===== src/rtl/tayloe_sampler.sv =====
// Tayloe-style quadrature detector: steers samples into four LO-phase integrators, dumps I/Q per window.
// Latency: out_valid one clk after the last contributing (phase-3) sample of a 2**DECIM_LOG2-period window.
// Backpressure: none; one sample per clk is always consumed and results are held until the next strobe.
module tayloe_sampler #(
    parameter int WIDTH      = 8,
    parameter int DECIM_LOG2 = 4
) (
    input  logic                                clk,
    input  logic                                n_rst,
    input  logic                                lo_i,
    input  logic                                lo_q,
    input  logic signed [WIDTH-1:0]             sample_in,
    output logic signed [WIDTH+DECIM_LOG2:0]    i_out,
    output logic signed [WIDTH+DECIM_LOG2:0]    q_out,
    output logic                                out_valid,
    output logic                                locked
);

    localparam int ACC_W = WIDTH + DECIM_LOG2;
    localparam int OUT_W = ACC_W + 1;

    typedef enum logic [1:0] {
        ST_UNLOCKED = 2'd0,
        ST_ALIGN    = 2'd1,
        ST_LOCKED   = 2'd2
    } state_t;

    state_t                   state;
    state_t                   state_nxt;
    logic [1:0]               prev_phase;
    logic [1:0]               phase;
    logic                     illegal;
    logic                     active;
    logic                     dump;
    logic [DECIM_LOG2-1:0]    decim_cnt;
    logic signed [ACC_W-1:0]  acc [4];

    logic signed [ACC_W-1:0]  sample_acc;
    logic signed [OUT_W-1:0]  sample_out;
    logic signed [OUT_W-1:0]  i_res;
    logic signed [OUT_W-1:0]  q_res;

    // Decode the current LO phase from the strobes and the previous phase; only 0->1->2->3->0 is legal.
    always_comb begin
        illegal = 1'b0;
        phase   = 2'd3;
        if (lo_i && lo_q) begin
            illegal = 1'b1;
        end else if (lo_i) begin
            phase   = 2'd0;
            illegal = (prev_phase != 2'd3);
        end else if (lo_q) begin
            phase   = 2'd1;
            illegal = (prev_phase != 2'd0);
        end else if (prev_phase == 2'd1) begin
            phase   = 2'd2;
        end else if (prev_phase == 2'd2) begin
            phase   = 2'd3;
        end else begin
            illegal = 1'b1;
        end
    end

    // Remember the decoded phase; an illegal cycle parks at 3 so the next lo_i is accepted as phase 0.
    always_ff @(posedge clk or negedge n_rst) begin
        if (!n_rst) begin
            prev_phase <= 2'd3;
        end else if (illegal) begin
            prev_phase <= 2'd3;
        end else begin
            prev_phase <= phase;
        end
    end

    // Tracker next state: first lo_i aligns, second consecutive legal lo_i locks, any illegal step drops lock.
    always_comb begin
        state_nxt = state;
        case (state)
            ST_UNLOCKED: begin
                if (!illegal && phase == 2'd0) begin
                    state_nxt = ST_ALIGN;
                end
            end
            ST_ALIGN: begin
                if (illegal) begin
                    state_nxt = ST_UNLOCKED;
                end else if (phase == 2'd0) begin
                    state_nxt = ST_LOCKED;
                end
            end
            ST_LOCKED: begin
                if (illegal) begin
                    state_nxt = ST_UNLOCKED;
                end
            end
            default: begin
                state_nxt = ST_UNLOCKED;
            end
        endcase
    end

    // Tracker state register.
    always_ff @(posedge clk or negedge n_rst) begin
        if (!n_rst) begin
            state <= ST_UNLOCKED;
        end else begin
            state <= state_nxt;
        end
    end

    assign locked = (state == ST_LOCKED);

    // Integration starts on the locking phase-0 sample and continues on every legal locked cycle.
    always_comb begin
        active = 1'b0;
        if (!illegal) begin
            if (state == ST_LOCKED) begin
                active = 1'b1;
            end else if (state == ST_ALIGN && phase == 2'd0) begin
                active = 1'b1;
            end
        end
        dump = active && (phase == 2'd3) && (decim_cnt == {DECIM_LOG2{1'b1}});
    end

    // Result arithmetic; the phase-3 sample of the dump cycle is folded into Q directly.
    always_comb begin
        sample_acc = {{DECIM_LOG2{sample_in[WIDTH-1]}}, sample_in};
        sample_out = {{(DECIM_LOG2 + 1){sample_in[WIDTH-1]}}, sample_in};
        i_res      = {acc[0][ACC_W-1], acc[0]} - {acc[2][ACC_W-1], acc[2]};
        q_res      = {acc[1][ACC_W-1], acc[1]} - ({acc[3][ACC_W-1], acc[3]} + sample_out);
    end

    // Integrators, decimation counter and output registers; loss of lock outranks the window dump.
    always_ff @(posedge clk or negedge n_rst) begin
        if (!n_rst) begin
            for (int k = 0; k < 4; k++) begin
                acc[k] <= '0;
            end
            decim_cnt <= '0;
            i_out     <= '0;
            q_out     <= '0;
            out_valid <= 1'b0;
        end else begin
            out_valid <= 1'b0;
            if (illegal) begin
                for (int k = 0; k < 4; k++) begin
                    acc[k] <= '0;
                end
                decim_cnt <= '0;
            end else if (dump) begin
                i_out     <= i_res;
                q_out     <= q_res;
                out_valid <= 1'b1;
                for (int k = 0; k < 4; k++) begin
                    acc[k] <= '0;
                end
                decim_cnt <= '0;
            end else if (active) begin
                acc[phase] <= acc[phase] + sample_acc;
                if (phase == 2'd3) begin
                    decim_cnt <= decim_cnt + 1'b1;
                end
            end
        end
    end

endmodule

===== config.mk =====
export PLATFORM = ihp-sg13g2
export DESIGN_NAME = tayloe_sampler
export DESIGN_NICKNAME = d
export VERILOG_FILES = /design/src/rtl/tayloe_sampler.sv
export SDC_FILE = /design/constraint.sdc
export NUM_CORES = 1
export LEC_CHECK = 0
export ABC_CLOCK_PERIOD_IN_PS = 2100
export BUFFER_PORTS_ARGS = -buffer_cell sg13g2_buf_2
export CAP_MARGIN = 10
export CELL_PAD_IN_SITES_DETAIL_PLACEMENT = 1
export CELL_PAD_IN_SITES_GLOBAL_PLACEMENT = 1
export CORE_ASPECT_RATIO = 0.5
export CORE_MARGIN = 25
export CORE_UTILIZATION = 30
export CTS_CLUSTER_SIZE = 6
export DETAILED_ROUTE_END_ITERATION = 7
export PLACE_DENSITY_LB_ADDON = 0.3
export SETUP_SLACK_MARGIN = 0.5
export SYNTH_ARGS = -nofsm -noshare
export SYNTH_HDL_FRONTEND = slang
export SYNTH_SLANG_ARGS = --single-unit

===== constraint.sdc =====
create_clock -name clk -period 2.1 [get_ports clk]
set_input_delay 0.315 -clock clk [delete_from_list [all_inputs] [get_ports clk]]
set_output_delay 0.315 -clock clk [all_outputs]
set_load 0.1 [all_outputs]

==> results.cfg, run 1 <==
[placement]
gp_congestion = 0.465
hpwlAfterDp_um = 19600
portBuffers = 39

[final_layout]
diodes = 0
register_area_um2 = 4080
final_core_util = 0.430
num-fill-cells = 2472
multi_input_area_um2 = 5970
drive_gt1_frac = 0.201
area.growth.synth_to_final_pct = 39.0
fin_nets = 1096

[clock_network]
cts_buffers = 17
cts_tree = done
path_clk_slew_ns = 0.03
cts-root-buf = buf_8
clkLatencyLatePin_ns = 0.30
cts_sinks = 83
h-tree-depth = 4
clock_path_buffers = 2

[synthesis]
synth_fp_nets = 772
yosysUniqueCellTypes = 31
ys_warn_count = 1
synth_most_common_cell = o21ai_1
avgSynthCellArea_um2 = 13.8
synth_common_cells = 112 x o21ai_1, 102 x nand2_1, 83 x dfrbpq_1, 67 x xnor2_1, 55 x buf_1
synth_flop_cell = dfrbpq_1
yosysSeqAreaShare = 0.388
synth.largest_area_cell = dfrbpq_1
synth_area_um2 = 10500
ys_ff_latch = 83
synth.top_cells.by_area = dfrbpq_1 39%, o21ai_1 9.7%, xnor2_1 9.3%, nand2_1 7.1%, buf_1 3.8%
synthCells = 760
yosysTopAreaCellShare = 0.388

[timing]
drv_slew = 0
slew_headroom = 0.862
finalHoldViolations = 0
finClkSkew_ns = 0.00998
worstMarginPinSlew_ns = 0.347
setup_tns_ns = -6.74
drv_fanout = 1
max_clock_freq_mhz = 385
worst_slack_ns = -0.500
hold_slack_ns = 0.265
finalSetupViolCount = 30
rsz0062_at_grt = true
finalCritPeriodShare = 1.24
finalCriticalPeriod_ns = 2.60

[drt]
wl_metal2_um = 16300
route.metal4.wl_um = 1220
vias_per_cell = 6.03
drt_iter0_markers = 491
routed-via-count = 6612
ant_nets = 0
drc = 0
drt_wl_total_um = 30100
drtPass1Iterations = 4
wl_metal3_um = 12600
avgRoutedWirePerCell_um = 27.4

[status]
status = finished, violations left
violations = max-fanout violations, negative setup slack

[worst_setup_path]
critical_path_arrival_ns = 2.76
startpoint = acc[1]
slowest_delay_ns = 0.19
cp-start-kind = register
cp_slowest_cell = dfrbpq_2
rr_startpoint = acc[1]
worstPathRequired_ns = 2.26
endpoint_kind = register
cp_max_fo = 2
crit_type = register to register
cpMostUsedCell = buf_2

[pwr]
p_leak_nw = 1180
p_comb_frac = 0.103
pwr-share-seq = 0.495
p_int_mw = 3.53
p_switching_mw = 0.838
switching_share = 0.192
clkPwrFrac = 0.402
vdd_drop_max_v = 0.00426
power_density_nw_per_um2 = 300

[global_route]
overflow = 0
grtUsageTotal = 0.0667
grt_max_degree = 17
grt_pass1_wl_um = 45200
first_global_vias = 6633
antenna_found_initial = 0

[flow_run]
drv_cap = 0

[die]
start_util = 0.309
taps = 0
die_h_um = 182
die_x_um = 314
num_rows = 34
ioPinCount = 40
dieArea_um2 = 57200
core_um2 = 33900

[worst_hold_path]
min_path_type = register to register
min-delay-start = state[1]
flip-flops by register name, indices dropped and copies added, names as in the netlist:
name	count
decim_cnt	4
acc	48
i_out	13
prev_phase	2
out_valid	1
state	2
q_out	13
metal layers:
| metal | vias up | part of all wire | GRT usage |
|---|---|---|---|
| Metal4 | 0 | 0.041 | 0.000896 |
| Metal5 | - | 0 | 0 |
| Metal1 | 3285 | - | - |
| Metal3 | 191 | 0.42 | 0.105 |
| Metal2 | 3136 | 0.54 | 0.168 |
final timing paths:
check | to | slack [ns] | depth (start not counted)
max | q_out[1] | -0.50 | 29
min | state[0] | 0.27 | 1
max reg2reg | q_out[1] | -0.50 | 29
min reg2reg | state[0] | 0.27 | 1
max in group asynchronous | state[0] | 1.28 | 3
min in group asynchronous | acc[19] | 0.29 | 1
power by group through the flow:
stage / Combinational [mW] / Sequential (mW) / Clock, mW
final: 0.451 / 2.16 / 1.75
after global routing: 0.492 / 2.16 / 1.85
after CTS: 0.410 / 2.16 / 1.77
after detailed placement: 0.328 / 2.18 / 0
after global placement: 0.321 / 2.18 / 0
after floorplan: 0.192 / 2.18 / 0
cell usage in the layout, fill, tap and decap left out, types with 9 or more instances in the layout:
cell / count
buf_1: 229
o21ai_1: 112
buf_2: 112
nand2_1: 80
dfrbpq_1: 77
xnor2_1: 67
inv_1: 52
nor2_1: 46
nor2b_1: 30
nand2b_1: 27
a221oi_1: 26
buf_16: 24
nand2_2: 22
a21oi_1: 21
a22oi_1: 18
buf_8: 18
nor3_1: 15
xor2_1: 15
nand3_1: 13
a21oi_2: 13
and2_1: 10
nor2_2: 9
a21o_1: 9
critical path: cells and delay by family (launching register included):
kind | cells | cell delay, ns
buffers and inverters | 25 | 1.77
XOR/XNOR | 3 | 0.34
flip-flops | 1 | 0.19
AO/OA/AOI/OAI | 1 | 0.14
cells by family after synthesis:
| logic type | Yosys count | share of synthesized area |
|---|---|---|
| simple gates | 290 | 0.233 |
| compound gates | 199 | 0.193 |
| buf+inv | 101 | 0.0646 |
| flops | 83 | 0.388 |
| xor+xnor | 82 | 0.114 |
| mux | 5 | 0.00866 |
final cells by class:
type / count / area share
inverters: 40 / 0.0153
multi-input cells: 576 / 0.410
repair buffers: 366 / 0.237
flip-flops and latches: 83 / 0.280
clock buffers: 19 / 0.0524
clock inverters: 13 / 0.00486
through the flow:
stage          area, um^2  setup slack [ns]  instances  power [mW]
3_3_place_gp        11800            -0.306        906        2.50
2_1_floorplan       10600           0.00620        760        2.37
6_report            14600            -0.500       1097        4.37
4_1_cts             14200            -0.121       1068        4.34
5_1_grt             14600            -0.619       1097        4.50
3_5_place_dp        11800            -0.360        906        2.51
what timing repair did:
item                       CTS  global route
setup endpoints to repair   69            79
resized for setup           92            58
pin swaps                   46            44
hold buffers                 0             0
setup buffers              130            29
(Power assumes the default switching activity.)
==> run 2, diff against run 1 <==
CORE_ASPECT_RATIO = 0.9   (was 0.5)
==> results.cfg, run 2 (synthesis results as in run 1) <==
[status]
status = finished, violations left
violations = max-fanout violations, negative setup slack

[worst_hold_path]
min_path_type = register to register

[final_layout]
fin_cells = 1074
multi_input_area_um2 = 5970
mostFrequentLayoutCells = 212 x buf_1, 112 x o21ai_1, 102 x buf_2, 92 x nand2_1, 80 x dfrbpq_1
final_common_cell = buf_1
reg.largest.list = acc: 48 flops, i_out: 13 flops, q_out: 13 flops
area.growth.synth_to_final_pct = 36.2
fin_nets = 1075
num-fill-cells = 2523
register_area_um2 = 4070
largest_reg_flops = 48
max_flop_register = acc
drive_gt1_frac = 0.193
diodes = 0

[clock_network]
cts_tree = done
cts_buffers = 17
clock_path_buffers = 2
clkLatencyLatePin_ns = 0.30
path_clk_slew_ns = 0.03
cts_sinks = 83
cts-root-buf = buf_8
h-tree-depth = 4
cts_hold_buf = 0

[drt]
drtPass1Iterations = 5
drt_iter0_markers = 333
vias_per_cell = 5.91
drc = 0
avgRoutedWirePerCell_um = 26.6
ant_nets = 0
routed-via-count = 6348
drt_wl_total_um = 28500

[worst_setup_path]
startpoint = acc[1]
cp_slowest_cell = dfrbpq_1
worstPathRequired_ns = 2.27
crit_family = buffers and inverters
rr_endpoint = q_out[1]
cp-start-kind = register
ff2ff_path_depth = 31
cpMostUsedCell = buf_2
rrSetupSlack_ns = -0.51
crit_buf_inv = 27
crit_type = register to register
critical_path_arrival_ns = 2.79
path_depth = 31
endpoint_kind = register
endpoint = q_out[1]
cp_max_fo = 2
slowest_delay_ns = 0.18
rr_startpoint = acc[1]

[die]
die_h_um = 227
taps = 0
dieArea_um2 = 56100
ioPinCount = 40
start_util = 0.307
num_rows = 46
die_x_um = 247
core_um2 = 34100

[timing]
finalSetupViolCount = 39
finalCritPeriodShare = 1.24
drv_slew = 0
max_clock_freq_mhz = 383
rsz0062_at_grt = true
finalHoldViolations = 0
slew_headroom = 0.879
drv_fanout = 1
finClkSkew_ns = 0.00476
worstMarginPinSlew_ns = 0.303
worst_slack_ns = -0.512
finalCriticalPeriod_ns = 2.61

[global_route]
grtUsageTotal = 0.0654
overflow = 0
grt_pass1_wl_um = 43200
first_global_vias = 6490
antenna_found_initial = 0
grt_max_degree = 17

[placement]
gp_congestion = 0.477
portBuffers = 39
pre_cts_slack_ns = -0.414
hpwlAfterDp_um = 19400
place_inst = 914

[pwr]
power_density_nw_per_um2 = 302
p_leak_nw = 1210
vdd_drop_max_v = 0.0144

[flow_run]
drv_cap = 0
run 2: worst reg2reg max path, delay by kind of cell (launching register included):
family / cells / stage delay [ns]
compound gates: 1 / 0.09
flops: 1 / 0.18
buf+inv: 27 / 1.84
xor+xnor: 3 / 0.34
run 2: per-stage QoR:
| step | hold slack (ns) | util | TNS [ns] | cell area (um^2) | total power, mW |
|---|---|---|---|---|---|
| finish | 0.262 | 0.418 | -3.57 | 14300 | 4.32 |
| CTS | 0.233 | 0.395 | -1.24 | 13500 | 4.29 |
| global placement | 0.254 | 0.344 | -4.71 | 11800 | 2.50 |
| global route | 0.249 | 0.418 | -10.68 | 14300 | 4.45 |
| detailed placement | 0.255 | 0.344 | -5.44 | 11800 | 2.50 |
| floorplan | 0.241 | - | 0 | 10600 | 2.37 |
run 2: worst min-delay path by stage:
stage,from,to,slack (ns),cells after the start
2_1_floorplan,state[1],state[0],0.24,1
5_1_grt,lo_q,prev_phase[0],0.25,3
6_report,state[1],state[0],0.26,1
3_3_place_gp,state[1],state[0],0.25,1
4_1_cts,lo_q,prev_phase[0],0.23,3
3_5_place_dp,state[1],state[0],0.26,1
run 2: where the power goes:
part	switching, mW	total (mW)	internal, mW
Clock	0.578	1.74	1.16
Sequential	0.00876	2.16	2.15
Combinational	0.229	0.416	0.187
Total	0.816	4.32	3.50
run 2: what timing repair did:
item / in CTS / in global routing
setup buffers: 97 / 33
pin swaps: 54 / 62
resized for setup: 48 / 90
setup endpoints to repair: 68 / 72
run 2: routing by layer:
metal   global-route usage  routed length, um  share of wire  vias up
Metal5                   0                  2       0.000070        -
Metal4            0.000232                859          0.030        2
Metal3               0.102              12000           0.42      129
Metal2               0.167              15700           0.55     2971
Metal1                   -                  -              -     3246
run 2: cell type report:
type                       count  share of cell area
clock inverter                13             0.00496
multi-input combinational    576               0.418
timing repair buffer         345               0.223
clock buffer                  17              0.0525
inverter                      40              0.0158
sequential                    83               0.285
==> run 3, diff against run 2 <==
REMOVE_ABC_BUFFERS = 1   (was default)
==> results.cfg, run 3 (synthesis results as in run 1) <==
[status]
status = finished, violations left
violations = max-fanout violations, negative setup slack

[flow_run]
drv_cap = 0

[final_layout]
final_core_util = 0.399
final_common_cell = buf_1
area.growth.synth_to_final_pct = 30.0
max_flop_register = acc
drive_gt1_frac = 0.169
mostFrequentLayoutCells = 191 x buf_1, 112 x o21ai_1, 94 x nand2_1, 80 x dfrbpq_1, 75 x buf_2
diodes = 0
fin_nets = 1020
fin_area_um2 = 13600
num-fill-cells = 2502
largest_reg_flops = 48
fin_cells = 1019
reg.largest.list = acc: 48 flops, i_out: 13 flops, q_out: 13 flops

[placement]
place_inst = 909
pre_cts_slack_ns = -0.292
hpwlAfterDp_um = 18400
gp_congestion = 0.482
portBuffers = 39
place_area_um2 = 11700

[drt]
drtPass1Iterations = 4
drt_wl_total_um = 24800
ant_nets = 0
vias_per_cell = 5.75
avgRoutedWirePerCell_um = 24.4
drc = 0
routed-via-count = 5856
drt_iter0_markers = 223

[worst_setup_path]
worstPathRequired_ns = 2.27
endpoint_kind = register
cp_max_fo = 6
rr_endpoint = q_out[12]
crit_chain = xor2_1, buf_1, nor2_2, o21ai_1, buf_2, nor2_2, a221oi_1, a221oi_1, buf_2, o21ai_1, a221oi_1, or3_2, o21ai_1, xor2_1, o21ai_1
rr_startpoint = acc[1]
crit_type = register to register
slowest_delay_ns = 0.25
critical_path_arrival_ns = 2.34
cp-start-kind = register
startpoint = acc[1]
cpMostUsedCell = o21ai_1
ff2ff_path_depth = 15
cp_slowest_cell = or3_2
rrSetupSlack_ns = -0.07
endpoint = q_out[12]

[die]
ioPinCount = 40
core_um2 = 34100
start_util = 0.307
taps = 0
die_x_um = 247
num_rows = 46
dieArea_um2 = 56100
die_h_um = 227

[clock_network]
path_clk_slew_ns = 0.03
h-tree-depth = 4
cts_sinks = 83
cts-root-buf = buf_8
clkLatencyLatePin_ns = 0.30
cts_tree = done
cts_buffers = 17
cts_hold_buf = 0
clock_path_buffers = 2

[global_route]
first_global_vias = 6206
metal2_usage = 0.140
grt_pass1_wl_um = 39200
antenna_found_initial = 0
gr-max-usage-layer = Metal2
metal3_usage = 0.0990
grt_max_degree = 17
overflow = 0
grtUsageTotal = 0.0586
use_metal4 = 0

[timing]
finClkSkew_ns = 0.00488
finalHoldViolations = 0
slew_headroom = 0.868
worstMarginPinSlew_ns = 0.332
rsz0062_at_grt = true
hold_slack_ns = 0.251
worst_slack_ns = -0.0690
finalCriticalPeriod_ns = 2.17
drv_slew = 0
setup_tns_ns = -0.139
finalSetupViolCount = 5
finalCritPeriodShare = 1.03
drv_fanout = 1
max_clock_freq_mhz = 461

[pwr]
vdd_drop_max_v = 0.0108
power_density_nw_per_um2 = 312
finalPower_mw = 4.25
p_leak_nw = 1260

[worst_hold_path]
min_path_type = input pin to register
-- run 3: cell count changes in the layout (fill, tap and decap cells not counted), sizes merged --
cell	previous run	this run
buf	362	307
-- run 3: layout make-up --
type,instances,area (um^2),area share
multi-input combinational,576,5960,0.437
clock buffer,17,749,0.0550
clock inverter,13,70.8,0.00520
sequential,83,4070,0.299
inverter,40,227,0.0167
timing repair buffer,290,2540,0.187
-- run 3: how the worst min path moves through the flow --
stage          startpoint  cells after the start            end  slack, ns
4_1_cts              lo_q                      3  prev_phase[0]       0.21
2_1_floorplan    state[1]                      1       state[0]       0.24
6_report             lo_q                      3  prev_phase[0]       0.25
3_5_place_dp     state[1]                      1       state[0]       0.26
3_3_place_gp     state[1]                      1       state[0]       0.26
5_1_grt              lo_q                      3  prev_phase[0]       0.22
-- run 3: what timing repair did --
action / CTS / global route
cloned: 0 / 0
pin swaps: 73 / 34
setup endpoints to repair: 68 / 70
endpoints found under the hold margin: 0 / 0
setup buffers: 53 / 27
gates resized for setup: 61 / 34
-- run 3: power by group --
part | internal (mW) | switching [mW]
Sequential | 2.15 | 0.00843
Combinational | 0.171 | 0.211
Clock | 1.16 | 0.543
Total | 3.48 | 0.762
-- run 3: worst max-delay path, delay by kind of cell, from the launching register on --
| family | cells | cell delay [ns] |
|---|---|---|
| buf+inv | 3 | 0.38 |
| compound gates | 7 | 0.87 |
| simple gates | 3 | 0.31 |
| flops | 1 | 0.19 |
| xor+xnor | 2 | 0.29 |
-- run 3: metal layers --
layer   up-vias  wire length, um
Metal1     3135                -
Metal2     2659            13100
Metal3       62            11300
Metal4        0              397
Metal5        -                0
